<file path="src/rtl/pixel_link_pkg.sv">
// Shared definitions for the pixel strobe link (transmit and capture sides).
package pixel_link_pkg;

    localparam int H_RES  = 160;
    localparam int V_RES  = 120;
    localparam int PIXELS = H_RES * V_RES;
    localparam int PIX_W  = 4;
    localparam int ADDR_W = 15;

    typedef enum logic [1:0] {
        IDLE,
        CAPTURE,
        WAIT_SOF
    } cap_state_t;

endpackage

</file>
<file path="src/rtl/pixel_capture_fsm.sv">
// Frame-lock state machine: tracks position within the frame and flags
// accepted beats, the last pixel and framing errors.
module pixel_capture_fsm #(
    parameter int PIXELS = pixel_link_pkg::PIXELS,
    parameter int ADDR_W = pixel_link_pkg::ADDR_W
) (
    input  logic              clk_i,
    input  logic              rst_i,
    input  logic              write_en_i,
    input  logic              sof_i,
    input  logic              capture_en_i,
    output logic              accept_o,
    output logic [ADDR_W-1:0] addr_o,
    output logic              last_o,
    output logic              err_o,
    output logic              busy_o
);
    import pixel_link_pkg::*;

    localparam logic [ADDR_W-1:0] LAST_ADDR = ADDR_W'(PIXELS - 1);

    cap_state_t        state_q, state_d;
    logic [ADDR_W-1:0] cnt_q, cnt_d;
    logic              sof_beat;
    logic              data_beat;

    assign sof_beat  = write_en_i & sof_i;
    assign data_beat = write_en_i & ~sof_i;
    assign busy_o    = (state_q == CAPTURE);

    always_ff @(posedge clk_i) begin
        if (rst_i) begin
            state_q <= IDLE;
            cnt_q   <= '0;
        end else begin
            state_q <= state_d;
            cnt_q   <= cnt_d;
        end
    end

    // capture_en_i only matters where a new frame could begin
    always_comb begin
        state_d  = state_q;
        cnt_d    = cnt_q;
        accept_o = 1'b0;
        addr_o   = '0;
        last_o   = 1'b0;
        err_o    = 1'b0;
        unique case (state_q)
            IDLE: begin
                if (sof_beat && capture_en_i) begin
                    accept_o = 1'b1;
                    cnt_d    = ADDR_W'(1);
                    state_d  = CAPTURE;
                end
            end
            CAPTURE: begin
                if (sof_beat) begin
                    // early SOF: restart the frame in the same bank
                    err_o    = 1'b1;
                    accept_o = 1'b1;
                    cnt_d    = ADDR_W'(1);
                end else if (data_beat) begin
                    accept_o = 1'b1;
                    addr_o   = cnt_q;
                    if (cnt_q == LAST_ADDR) begin
                        last_o  = 1'b1;
                        cnt_d   = '0;
                        state_d = WAIT_SOF;
                    end else begin
                        cnt_d = cnt_q + ADDR_W'(1);
                    end
                end
            end
            WAIT_SOF: begin
                if (sof_beat) begin
                    if (capture_en_i) begin
                        accept_o = 1'b1;
                        cnt_d    = ADDR_W'(1);
                        state_d  = CAPTURE;
                    end else begin
                        state_d = IDLE;
                    end
                end else if (data_beat) begin
                    err_o   = 1'b1;
                    state_d = IDLE;
                end
            end
            default: state_d = IDLE;
        endcase
    end

endmodule

</file>
<file path="src/rtl/pixel_capture.sv">
// Receive endpoint of the pixel strobe link: writes beats into a ping-pong
// frame buffer and hands each completed bank to the readout.
module pixel_capture #(
    parameter int PIXELS = pixel_link_pkg::PIXELS,
    parameter int PIX_W  = pixel_link_pkg::PIX_W,
    parameter int ADDR_W = pixel_link_pkg::ADDR_W,
    parameter int CNT_W  = 16
) (
    input  logic              clk_i,
    input  logic              rst_i,
    input  logic              write_en_i,
    input  logic              sof_i,
    input  logic [PIX_W-1:0]  data_i,
    input  logic              capture_en_i,
    output logic              fb_we_o,
    output logic              fb_bank_o,
    output logic [ADDR_W-1:0] fb_addr_o,
    output logic [PIX_W-1:0]  fb_data_o,
    output logic              rd_bank_o,
    output logic              frame_done_o,
    output logic              frame_err_o,
    output logic [CNT_W-1:0]  frame_cnt_o,
    output logic [7:0]        err_cnt_o,
    output logic              busy_o
);
    import pixel_link_pkg::*;

    logic              accept;
    logic              last_pix;
    logic              frame_err;
    logic [ADDR_W-1:0] wr_addr;

    logic              fb_we_q, fb_we_d;
    logic              fb_bank_q, fb_bank_d;
    logic [ADDR_W-1:0] fb_addr_q, fb_addr_d;
    logic [PIX_W-1:0]  fb_data_q, fb_data_d;
    logic              rd_bank_q, rd_bank_d;
    logic              frame_done_q, frame_done_d;
    logic              frame_err_q, frame_err_d;
    logic [CNT_W-1:0]  frame_cnt_q, frame_cnt_d;
    logic [7:0]        err_cnt_q, err_cnt_d;

    pixel_capture_fsm #(
        .PIXELS (PIXELS),
        .ADDR_W (ADDR_W)
    ) u_fsm (
        .clk_i        (clk_i),
        .rst_i        (rst_i),
        .write_en_i   (write_en_i),
        .sof_i        (sof_i),
        .capture_en_i (capture_en_i),
        .accept_o     (accept),
        .addr_o       (wr_addr),
        .last_o       (last_pix),
        .err_o        (frame_err),
        .busy_o       (busy_o)
    );

    // The bank swap waits one cycle after the last write so that write is
    // still presented with the bank it belongs to.
    always_comb begin
        fb_we_d      = accept;
        fb_addr_d    = accept ? wr_addr : '0;
        fb_data_d    = accept ? data_i : '0;
        frame_done_d = last_pix;
        frame_err_d  = frame_err;
        fb_bank_d    = fb_bank_q;
        rd_bank_d    = rd_bank_q;
        frame_cnt_d  = frame_cnt_q;
        err_cnt_d    = err_cnt_q;
        if (frame_done_q) begin
            rd_bank_d   = fb_bank_q;
            fb_bank_d   = ~fb_bank_q;
            frame_cnt_d = frame_cnt_q + CNT_W'(1);
        end
        if (frame_err && (err_cnt_q != 8'hFF)) begin
            err_cnt_d = err_cnt_q + 8'd1;
        end
    end

    always_ff @(posedge clk_i) begin
        if (rst_i) begin
            fb_we_q      <= 1'b0;
            fb_bank_q    <= 1'b1;
            fb_addr_q    <= '0;
            fb_data_q    <= '0;
            rd_bank_q    <= 1'b0;
            frame_done_q <= 1'b0;
            frame_err_q  <= 1'b0;
            frame_cnt_q  <= '0;
            err_cnt_q    <= '0;
        end else begin
            fb_we_q      <= fb_we_d;
            fb_bank_q    <= fb_bank_d;
            fb_addr_q    <= fb_addr_d;
            fb_data_q    <= fb_data_d;
            rd_bank_q    <= rd_bank_d;
            frame_done_q <= frame_done_d;
            frame_err_q  <= frame_err_d;
            frame_cnt_q  <= frame_cnt_d;
            err_cnt_q    <= err_cnt_d;
        end
    end

    assign fb_we_o      = fb_we_q;
    assign fb_bank_o    = fb_bank_q;
    assign fb_addr_o    = fb_addr_q;
    assign fb_data_o    = fb_data_q;
    assign rd_bank_o    = rd_bank_q;
    assign frame_done_o = frame_done_q;
    assign frame_err_o  = frame_err_q;
    assign frame_cnt_o  = frame_cnt_q;
    assign err_cnt_o    = err_cnt_q;

endmodule
</file>
<file path="config.mk">
export PLATFORM = asap7
export DESIGN_NAME = pixel_capture
export DESIGN_NICKNAME = d
export VERILOG_FILES = /design/src/rtl/pixel_link_pkg.sv /design/src/rtl/pixel_capture_fsm.sv /design/src/rtl/pixel_capture.sv
export SDC_FILE = /design/constraint.sdc
export NUM_CORES = 1
export LEC_CHECK = 0
export ABC_AREA = 0
export BUFFER_PORTS_ARGS = -buffer_cell BUFx4_ASAP7_75t_R
export CAP_MARGIN = 5
export CELL_PAD_IN_SITES_DETAIL_PLACEMENT = 0
export CELL_PAD_IN_SITES_GLOBAL_PLACEMENT = 1
export CORE_MARGIN = 1.5
export CORE_UTILIZATION = 40
export CORNER = BC
export CTS_BUF_LIST = BUFx4_ASAP7_75t_R BUFx8_ASAP7_75t_R BUFx16f_ASAP7_75t_R
export DETAILED_ROUTE_END_ITERATION = 7
export GPL_TIMING_DRIVEN = 1
export PLACE_DENSITY_LB_ADDON = 0.1
export SETUP_SLACK_MARGIN = 50.0
export SLEW_MARGIN = 10
export SYNTH_ARGS = -nofsm -noshare
export SYNTH_HDL_FRONTEND = slang
export SYNTH_SLANG_ARGS = --single-unit
</file>
<file path="constraint.sdc">
# times in ps, capacitances in fF
create_clock -name clk_i -period 630 [get_ports clk_i]
set_input_delay 31.5 -clock clk_i [delete_from_list [all_inputs] [get_ports clk_i]]
set_output_delay 31.5 -clock clk_i [all_outputs]
set_load 5 [all_outputs]
</file>
Yosys cells after proc, flatten, opt, wreduce, memory -nomap -nowiden
Cells that the tools add are included.

operators by class
  bitwise operators = 7
  eq/ne operators = 12
  muxes and demuxes = 25
  reductions and logical operators = 9
  add/subtract/negate cells = 3

operators with widths
  cell                                                                    number
  15-bit two-way mux                                                      6
  15-bit case mux with 3 select lines                                     1
  16-bit by 1-bit adder with 16-bit output (second input constant)        1
  15-bit by 1-bit adder with 15-bit output (second input constant)        1
  15-bit equality test (second input constant)                            1
  2-bit two-way mux                                                       6
  5-bit AND reduction                                                     2
  1-bit two-way mux                                                       9
  8-bit by 1-bit adder with 8-bit output (second input constant)          1
  2-bit by 1-bit != test with 1-bit output (second input constant)        4
  8-bit != test (second input constant)                                   1
  3-bit by 1-bit != test with 1-bit output (second input constant)        2
  2-bit case mux with 3 select lines                                      1
  1-bit inverter                                                          5
  5-bit OR reduction                                                      1
  2-bit != test (second input constant)                                   2
  4-bit OR reduction                                                      1
  1-bit case mux with 3 select lines                                      1
  3-bit nonzero test                                                      1
  1-bit bitwise AND                                                       2
  2-bit by 1-bit equality test with 1-bit output (second input constant)  1
  2-bit equality test (second input constant)                             1
  1-bit logical AND                                                       2
  2-bit zero test                                                         1
  2 further kinds                                                         2

storage, ports and cells
  flip-flop bits (word level) = 65
  output and inout port bits = 49
  logic and storage cells = 67
  input bits = 9

Depth between registers and ports, before layout
Gate-level depths: netlist of the first run.

  word-level depth = 7
  depth in mapped cells = 7
  depth with buffers taken out = 5

Modules after synthesis
Synthesis of the first run repeated with hierarchy kept, for this count alone.

second synthesis, totals
  cell total of the unflattened synthesis = 330
  area, all modules = 42.340 µm²

modules (own cells, without submodules)
  module             area each (µm²)  times used  seq. area each (µm²)  cells each
  pixel_capture      26.944           1           13.997                204
  pixel_capture_fsm  15.396           1           4.957                 126

Worst setup path before layout of the first run
Ideal clock, no wire load.

  path kind = flip-flop to flip-flop
  start = register frame_done_q (netlist: frame_done_o)
  end = register frame_cnt_q[15] (netlist: frame_cnt_o[15])
  data arrival time = 203.4 ps
  cell stages (with the launch flop) = 6
  data required time = 615.1 ps
  setup time = 14.9 ps
  path buffers = 0
  path slack = 411.7 ps
  cell sequence = DFFHQNx1 -> OR5x1 -> OR5x1 -> OR5x1 -> XNOR2x1 -> AND2x4

RTL lines
  element                 line                  text
  from (decl)             pixel_capture.sv:38   logic frame_done_q, frame_done_d;
  from (signal assigned)  pixel_capture.sv:98   frame_done_q <= frame_done_d;
  to (signal assigned)    pixel_capture.sv:100  frame_cnt_q <= frame_cnt_d;
  to (decl)               pixel_capture.sv:40   logic [CNT_W-1:0] frame_cnt_q, frame_cnt_d;

Worst setup path in the final report of the first run
  start = register u_fsm.cnt_q[0]
  end = register u_fsm.cnt_q[10]

on the way
  cells in the longest elaborated chain, start to end = 5

ends and longest elaborated chain
  element                                                                                  line                                              text
  from (decl)                                                                              pixel_capture_fsm.sv:23                           logic [ADDR_W-1:0] cnt_q, cnt_d;
  from (signal assigned)                                                                   pixel_capture_fsm.sv:37                           cnt_q <= cnt_d;
  15-bit by 1-bit adder with 15-bit output / 15-bit equality test (equally long branches)  pixel_capture_fsm.sv:71, pixel_capture_fsm.sv:66
  15-bit two-way mux *                                                                     pixel_capture_fsm.sv:66                           if (cnt_q == LAST_ADDR) begin
  15-bit two-way mux *                                                                     pixel_capture_fsm.sv:63                           end else if (data_beat) begin
  15-bit two-way mux *                                                                     pixel_capture_fsm.sv:58                           if (sof_beat) begin
  15-bit case mux with 3 select lines *                                                    pixel_capture_fsm.sv:49                           unique case (state_q)

Every way passes the cells marked *; elsewhere a longest branch is shown, timed or not. The select of a mux whose other input is x is not followed.
A chain may end at the register's enable or synchronous reset.

==> qor.csv, run 1 <==
metric,value,unit
outcome,completed,
route.m3.wl,294,microns
m4WireLength,59,microns
fin_cells,449,
ys_seq_area_frac,0.475,
p_per_area,6310,nW/um^2
ir_worst_vdd,1.44,mV
track_usage,0.0519,
cts_tree,done,
whs_endpoint,err_cnt_o[7],
pwr-share-clk,0.459,
fin_util,0.513,
hold_depth,3,
numCtsBuffers,9,
place_inst,428,
die_x,13.0,microns
switching_share,0.213,
drt-total-wl,682,microns
min_path_type,in2reg,
clk_latency,46,ps
hold_viol,0,
drcViolationCount,0,
portBuffers,57,
core,96.6,sq um
fill_cells,564,
multiInputGateArea,17.3,sq um
layout_commonest_cell,BUFx4,
whs,8.20,ps
cts_buffer_depth,2,
most-common-layout-cells,"BUFx4 (66), DFFHQNx1 (65), INVx1 (64), AND3x1 (29), NOR2x1 (23)",
syn_area_per_cell,0.129,sq um
period_needed,245,ps
drv_cap,0,
path_clk_slew,17,ps
wl_m2,300,microns
root_buffer,BUFx4,
synth_area,39.9,sq um
yosysUniqueCellTypes,28,
dr.pass1.iters,3,
diodes,0,
vias,2569,
p_switching,0.0000664,W
die_h,13.0,microns
post-cts-setup-buffer-count,0,
grt_max_degree,36,
min-delay-start,rst_i,
slew_viol_final,0,
power_leakage,31.7,nW
io_pins,58,
critPathKind,reg2reg,
yosysTopAreaCell,DFFHQNx1,
cts.sinks,65,
crit_arrival,289,ps
seqPwrFrac,0.503,
grt_pass1_wl,1130,microns
area_delta_synth_final,24.3,%
synth_seq_cells,65,
avgRoutedWirePerCell,1.52,microns
fin_skew,2.98,ps
final_nets,381,
overflow,0,
timing.rr.end,u_fsm.cnt_q[10],
p_int,0.000246,W
gp_congestion,0.513,
worst_slew_pin_slew,179,ps
synthCells,308,
drt_iter0_markers,49,
htreeDepth,3,
antenna_left,0,
rr_startpoint,u_fsm.cnt_q[0],
postCtsResizedCells,0,
rows,36,
r2r.worst_path.cells,5,
r2r_slack,385,ps
worstPathMaxFanout,14,
setup_viol,0,
combinationalPowerShare,0.039,
synth_nets,317,
dp_hpwl,501,microns
grt_pass1_vias,2493,
hold_buffers,5,
start_kind,register,
start_util,0.413,
yosysWarningCount,1,
post-route-period-util,0.389,
crit_required,674,ps
grt_setup_unrepaired,false,
yosys.area.top_type_share,0.475,
yosys-top-cells-area,"DFFHQNx1 (48%), INVx1 (7.0%), AND3x1 (6.4%)",
drive_above_1_share,0.342,
maxSlewHeadroom,0.439,
max_freq,4.08,GHz
regArea,19.0,sq um
fin_total_pwr,0.000313,W
via_per_inst,5.72,
tns,0,ps
die_area,169,sq um
crit_path_end_kind,register,
[worst max path at each step]
stage | slack, ps | cells past startpoint | endpoint | from
floorplan | 412 | 5 | frame_cnt_o[15] | frame_done_o
CTS | 385 | 5 | u_fsm.cnt_q[10] | u_fsm.cnt_q[0]
detailed placement | 374 | 5 | u_fsm.cnt_q[10] | rst_i
finish | 385 | 5 | u_fsm.cnt_q[10] | u_fsm.cnt_q[0]
global route | 377 | 5 | u_fsm.cnt_q[10] | u_fsm.cnt_q[0]
global placement | 376 | 5 | u_fsm.cnt_q[4] | rst_i
[through the flow]
step | setup slack, ps | area [sq um]
after floorplan | 412 | 39.9
after global placement | 376 | 47.0
after detailed placement | 374 | 47.0
after CTS | 385 | 49.6
after global routing | 377 | 49.6
final | 385 | 49.6
[final cells by class]
class,count,area share
inverters,64,0.0565
flip-flops and latches,65,0.382
clock buffers,14,0.0421
clock inverters,2,0.00265
repair buffers,62,0.125
multi-input cells,170,0.349
well taps,72,0.0424
[cells in the mapped netlist]
| cell type | number |
|---|---|
| OR5x1 | 4 |
| NAND3x1 | 1 |
| XNOR2x2 | 12 |
| OA21x2 | 2 |
| AO21x1 | 9 |
| AO31x2 | 1 |
| OA211x2 | 8 |
| XNOR2x1 | 2 |
| OAI21x1 | 6 |
| OR2x2 | 10 |
| XOR2x2 | 1 |
| AND3x1 | 29 |
| OR3x1 | 8 |
| DFFHQNx1 | 65 |
| AND5x1 | 2 |
| NOR2x1 | 23 |
| BUFx6f | 2 |
| NOR3x1 | 1 |
| BUFx2 | 7 |
| AO32x1 | 1 |
| AO22x1 | 1 |
| INVx1 | 64 |
| AND2x4 | 1 |
| AND4x1 | 3 |
| NAND2x1 | 17 |
| AOI21x1 | 4 |
| AND2x2 | 16 |
| OR4x1 | 8 |
[worst max-delay path, cell delays in order (launching register included)]
cell and delay [ps]:
DFFHQNx1 55, OR4x1 39, OR2x2 21, OR5x1 37
AO32x1 45, OA211x2 43
[state kept, by name, summed over array words and instances (netlist names)]
name           count
frame_cnt_o       16
fb_addr_o         15
u_fsm.cnt_q       15
err_cnt_o          8
fb_data_o          4
u_fsm.state_q      2
fb_bank_o          1
fb_we_o            1
frame_done_o       1
frame_err_o        1
rd_bank_o          1
[logic make-up (layout without fill, tap and decap cells)]
kind of cell / Yosys count / after routing / synth area share
AOI/OAI and AO/OA: 32 / 32 / 0.0896
xor gates and xnor gates: 15 / 15 / 0.0611
buffers and inverters: 73 / 142 / 0.0903
DFF: 65 / 65 / 0.475
and+or+nand+nor: 123 / 123 / 0.283
[power by group through the flow]
stage | sequential, W | clock [W] | combinational [W]
detailed placement | 0.000163 | 0 | 0.0000115
CTS | 0.000157 | 0.000145 | 0.0000122
global route | 0.000157 | 0.000149 | 0.0000128
finish | 0.000157 | 0.000143 | 0.0000121
floorplan | 0.000162 | 0 | 0.00000943
global placement | 0.000163 | 0 | 0.0000115
[routing by layer]
| layer | vias to the layer above | track usage | share of wire |
|---|---|---|---|
| M4 | 38 | 0.0267 | 0.087 |
| M2 | 1327 | 0.116 | 0.44 |
| M5 | 0 | 0.0213 | 0.041 |
| M7 | - | 0 | 0 |
| M6 | 0 | 0 | 0 |
| M3 | 103 | 0.0922 | 0.43 |
| M1 | 1101 | - | - |
Power figures use the tool's default switching activity.
==> run 2: changes to the inputs <==
- ABC_AREA: 0 -> 1
- clock period: 630 -> 220 ps (I/O delays scaled with it)
==> run 2 against run 1 <==
Worst hold slack worse by 3.9 ps; combinational power rose to 5.4 times the previous value; global-route usage up 0.58 points; worst setup slack worse by 340 ps; power rose to 2.6 times the previous value; register-to-register slack worse by 340 ps; via count up 16%; first-iteration DRC count down 2.0%; synthesized area up 13%; cell count up 25%; sequential power rose to 2.9 times the previous value; largest cell class is now multi-input gates.
==> qor.csv, run 2 <==
metric,value,unit,change
dr.pass1.iters,3,,unchanged
ys_seq_area_frac,0.420,,-0.0553
hold_viol,0,,unchanged
die_x,13.6,microns,+4.9%
io_pins,58,,unchanged
synthAdderAreaFrac,0,,unchanged
path_cells,INVx4 > NOR2x2 > NAND2x2 > OAI21x1 > BUFx4f > AND3x1 > XOR2x2 > NOR2x2,,
outcome,completed,,
drcViolationCount,0,,unchanged
seqPwrFrac,0.545,,+0.042
syn_area_per_cell,0.125,sq um,-3.2%
start_util,0.415,,+0.00267
synth_common_cells,"INVx1 (75), DFFHQNx1 (65), NOR2x1 (45), NAND2x1 (43)",,
rows,38,,+5.6%
fill_cells,595,,+5.5%
slew_viol_final,0,,unchanged
track_usage,0.0577,,+0.00581
htreeDepth,3,,unchanged
overflow,0,,unchanged
antenna_left,0,,unchanged
ir_worst_vdd,6.15,mV,+330%
vias,2992,,+16%
worst_slew_pin_slew,50.2,ps,-129 ps
setup_viol,0,,unchanged
cts.sinks,65,,unchanged
yosys-top-cells-area,"DFFHQNx1 (42%), NOR2x1 (8.7%), NAND2x1 (8.3%)",,
path_clk_slew,15,ps,-2 ps
most-common-layout-cells,"INVx1 (73), BUFx4 (66), DFFHQNx1 (63), BUFx3 (41), NOR2x1 (40)",,
synth_seq_cells,65,,unchanged
core,109,sq um,+12%
crit_arrival,211,ps,-79 ps
synth_area,45.1,sq um,+13%
final_nets,492,,+29%
grt_pass1_vias,2933,,+18%
yosysMostFrequentCell,INVx1,,
numCtsBuffers,9,,unchanged
cp_slowest_cell,DFFHQNx1,,
yosysWarningCount,1,,unchanged
design_area,60.4,sq um,+22%
synth_xor_xnor_area_share,0.0401,,-0.0210
maxSlewHeadroom,0.843,,+0.404
postPlaceCellArea,53.5,sq um,+14%
drive_above_1_share,0.421,,+0.0788
p_int,0.000632,W,+160%
yosysTopAreaCell,DFFHQNx1,,
critPathKind,reg2reg,,
tns,0,ps,unchanged
p_switching,0.000194,W,+190%
cp_top_family,simple AND/OR/NAND/NOR gates,,
ys.flop_type,DFFHQNx1,,
cts_tree,done,,
drv_cap,0,,unchanged
synth_comb_area_leader,simple AND/OR/NAND/NOR gates,,
yosys.area.top_type_share,0.420,,-0.0553
portBuffers,57,,unchanged
grt_max_degree,25,,-31%
period_needed,172,ps,-73.3 ps
layout_commonest_cell,INVx1,,
combinationalPowerShare,0.079,,+0.040
crit_required,259,ps,-415 ps
power_leakage,41.5,nW,+31%
clk_latency,46,ps,about the same
start_kind,register,,
switching_share,0.235,,+0.0220
die_area,185,sq um,+10%
worstPathMaxFanout,10,,-4
drt-total-wl,811,microns,+19%
grt_setup_unrepaired,true,,
cp_common_cell,NOR2x2,,
crit_path_end_kind,register,,
async_reset_ff_frac,0,,unchanged
cp_slowest_stage_delay,47,ps,-7 ps
max_freq,5.82,GHz,+43%
gp_congestion,0.504,,-1.8%
cts_buffer_depth,2,,unchanged
synth_nets,369,,+16%
drt_iter0_markers,48,,-2.0%
root_buffer,BUFx4,,
yosys.area_share.simple,0.336,,+0.0523
pwr-share-clk,0.376,,-0.083
fin_util,0.557,,+0.0435
grt_pass1_wl,1350,microns,+20%
synthCells,360,,+17%
die_h,13.6,microns,+4.9%
post-route-period-util,0.781,,+0.392
synth_compound_area_frac,0.111,,+0.0216
largest_register_ffs,16,,unchanged
via_per_inst,5.31,,-7.1%
diodes,0,,unchanged
dp_hpwl,598,microns,+19%
yosysUniqueCellTypes,28,,unchanged
avgRoutedWirePerCell,1.44,microns,-5.2%
fin_skew,2.48,ps,-0.500 ps
area_delta_synth_final,34.0,%,
min_path_type,in2reg,,
worst-path-buf-inv,2,,+2
p_per_area,13700,nW/um^2,+120%
run 2: kinds of logic (layout without fill, tap and decap cells):
logic type | after synthesis | after routing
AOI/OAI and AO/OA | 45 | 45
DFF | 65 | 65
and+or+nand+nor | 155 | 155
xor gates and xnor gates | 11 | 11
buffers and inverters | 84 | 211
run 2: area by class of cell:
cell class / count / area [sq um] / share of cell area
Multi-Input combinational cell: 211 / 22.8 / 0.377
Sequential cell: 65 / 19.0 / 0.314
Timing Repair Buffer: 118 / 11.4 / 0.189
Inverter: 78 / 3.51 / 0.0581
Tap cell: 76 / 2.22 / 0.0367
Clock buffer: 12 / 1.37 / 0.0227
Clock inverter: 3 / 0.190 / 0.00314
run 2: layer usage:
layer	global-route usage	wire (microns)	part of all wire
M2	0.129	353	0.44
M3	0.103	362	0.45
M4	0.0329	69	0.085
M5	0.0196	25	0.031
M6	0	0	0
M7	0	0	0
run 2: power by group through the flow:
stage          sequential [W]  combinational (W)  clock (W)
2_1_floorplan        0.000466          0.0000385          0
3_3_place_gp         0.000466          0.0000510          0
3_5_place_dp         0.000466          0.0000509          0
4_1_cts              0.000450          0.0000649   0.000316
5_1_grt              0.000449          0.0000686   0.000332
6_report             0.000450          0.0000655   0.000310
run 2: timing repair:
item / 4_1_cts / 5_1_grt
gates resized for setup: 10 / 8
endpoints found under the hold margin: 16 / 0
hold buffers: 12 / 0
setup endpoints to repair: 33 / 27
setup buffers: 37 / 4
pin swaps: 18 / 12
run 2: stage by stage:
step	hold slack [ps]	setup slack [ps]	cells	power, W
after global routing	0.467	41.3	563	0.000850
after floorplan	11.5	30.3	360	0.000504
after global placement	29.7	19.2	495	0.000517
after detailed placement	29.5	17.0	495	0.000517
final	4.32	48.2	563	0.000825
after CTS	2.61	49.9	559	0.000831
run 2: worst register-to-register path, stage by stage, from the launching register on:
cell,delay (ps)
DFFHQNx1,47
INVx4,8
NOR2x2,11
NAND2x2,9
OAI21x1,11
BUFx4f,23
AND3x1,25
XOR2x2,24
NOR2x2,7
run 2: worst paths after layout:
kind | startpoint | to | slack [ps] | cells past startpoint
hold / removal | data_i[0] | fb_data_o[0] | 4 | 4
hold reg to reg | err_cnt_o[7] | err_cnt_o[7] | 42 | 1
setup / recovery | u_fsm.state_q[1] | u_fsm.cnt_q[3] | 48 | 8
setup reg to reg | u_fsm.state_q[1] | u_fsm.cnt_q[3] | 48 | 8
==> run 3: changes to the inputs <==
- clock period: 220 -> 160 ps (I/O delays scaled with it)
==> run 3 against run 2 <==
The flow now finishes with violations (setup timing); critical path depth did not move; critical path type unchanged; largest power group unchanged; clock power up 43%; largest cell class unchanged; combinational power increased by 63%.
==> qor.csv, run 3 (synthesis gave the netlist of run 2 again) <==
metric,value,unit,change
die_x,13.6,microns,unchanged
postPlaceCellArea,58.7,sq um,+9.6%
area_delta_synth_final,58.5,%,
die_h,13.6,microns,unchanged
grt_max_degree,21,,-16%
setup_ws,-14.5,ps,-62.6 ps
via_per_inst,5.33,,+0.24%
crit_arrival,217,ps,+7 ps
cp_common_cell,NOR2x2,,
avgRoutedWirePerCell,1.45,microns,+0.42%
cp_slowest_cell,DFFHQNx1,,
track_usage,0.0638,,+0.00606
critPathKind,reg2reg,,
io_pins,58,,unchanged
final_nets,564,,+15%
grt_use_m4,0.0277,,-0.00520
dr.pass1.iters,3,,unchanged
grt_pass1_vias,3393,,+16%
grt_setup_unrepaired,true,,
numCtsBuffers,9,,unchanged
cp_top_family,flip-flops,,
start_util,0.415,,unchanged
pre_cts_ws,-19.2,ps,-36.2 ps
most-common-layout-cells,"BUFx3 (102), BUFx6f (66), DFFHQNx1 (62), INVx1 (49), NOR2x1 (40)",,
layout_commonest_cell,BUFx3,,
cts_tree,done,,
overflow,0,,unchanged
post-route-period-util,1.09,,+0.309
grtUsagem2,0.133,,+0.00399
fin_util,0.658,,+0.102
setup_viol,31,,+31
diodes,0,,unchanged
period_needed,174,ps,+2.64 ps
outcome,"finished, violations left",,
htreeDepth,3,,unchanged
maxSlewHeadroom,0.840,,-0.00263
drt_iter0_markers,36,,-25%
dp_hpwl,648,microns,+8.3%
m3_usage,0.129,,+0.0255
path_clk_slew,15,ps,about the same
core,109,sq um,unchanged
busiest_layer,M2,,
vias,3388,,+13%
crit_required,203,ps,-56 ps
fin_skew,2.65,ps,+0.165 ps
p_per_area,16300,nW/um^2,+20%
path_cells,INVx4 > NOR2x2 > NAND2x2 > OAI21x1 > BUFx6f > AND3x1 > XOR2x2 > NOR2x2,,
fin_cells,636,,+13%
start_kind,register,,
gp_congestion,0.523,,+3.9%
crit_path_end_kind,register,,
drcViolationCount,0,,unchanged
cts_buffer_depth,2,,unchanged
clk_latency,46,ps,about the same
cp_slowest_stage_delay,46,ps,about the same
min_path_type,in2reg,,
rows,38,,unchanged
design_area,71.5,sq um,+18%
portBuffers,57,,unchanged
ir_worst_vdd,8.23,mV,+34%
max_freq,5.73,GHz,-1.5%
worst_slew_pin_slew,51.1,ps,+0.841 ps
drive_above_1_share,0.557,,+0.136
antenna_left,0,,unchanged
worst-path-buf-inv,2,,unchanged
power_leakage,59.2,nW,+43%
largest_register_ffs,16,,unchanged
worstPathMaxFanout,6,,-4
violations,setup timing,,
cts.sinks,65,,unchanged
die_area,185,sq um,unchanged
slew_viol_final,0,,unchanged
drt-total-wl,920,microns,+13%
root_buffer,BUFx4,,
fin_total_pwr,0.00117,W,+41%
hold_viol,0,,unchanged
place_inst,546,,+10%
grt_pass1_wl,1500,microns,+11%
drv_cap,0,,unchanged
## run 3: path summary, 6_finish.rpt
kind	startpoint	depth (start not counted)	slack, ps	end
worst min register to register	frame_cnt_o[12]	1	45	frame_cnt_o[12]
worst min-delay path	write_en_i	4	6	u_fsm.state_q[1]
worst max register to register	u_fsm.state_q[1]	8	-14	u_fsm.cnt_q[3]
worst max-delay path	u_fsm.state_q[1]	8	-14	u_fsm.cnt_q[3]
## run 3: worst min-delay path, stage by stage
cell and delay, ps:
BUFx4 18, OR2x2 17, BUFx3 13, AOI21x1 6
## run 3: report_power, final
group	total (W)	switching [W]	internal (W)
clock	0.000442	0.000217	0.000225
sequential	0.000618	0.00000252	0.000616
combinational	0.000107	0.0000549	0.0000525
total	0.00117	0.000274	0.000893
## run 3: per-layer routing
metal | routed length, microns | share of wire
M2 | 370 | 0.40
M3 | 452 | 0.49
M4 | 66 | 0.072
M5 | 31 | 0.034
M6 | 0 | 0
M7 | 0 | 0
## run 3: final cells by class
cell class / instances / area (sq um)
timing repair buffer: 189 / 20.3
fill: 578 / 37.1
clock buffer: 13 / 1.47
clock inverter: 3 / 0.175
sequential: 65 / 19.0
multi-input combinational: 212 / 24.3
tap: 76 / 2.22
inverter: 78 / 4.07
## run 3: repair_timing
action	4_1_cts	5_1_grt
endpoints found under the setup margin	114	114
cloned	1	0
hold buffers	13	0
hold endpoints to repair	13	0
setup buffers	44	16
gates resized for setup	148	26
pin swaps	43	18
## run 3: through the flow
stage                     hold slack, ps  TNS, ps
final                               6.39     -228
after global routing                3.67     -448
after CTS                           3.05     -217
after detailed placement            25.1     -338
after global placement              25.0     -277
after floorplan                     7.46     -690
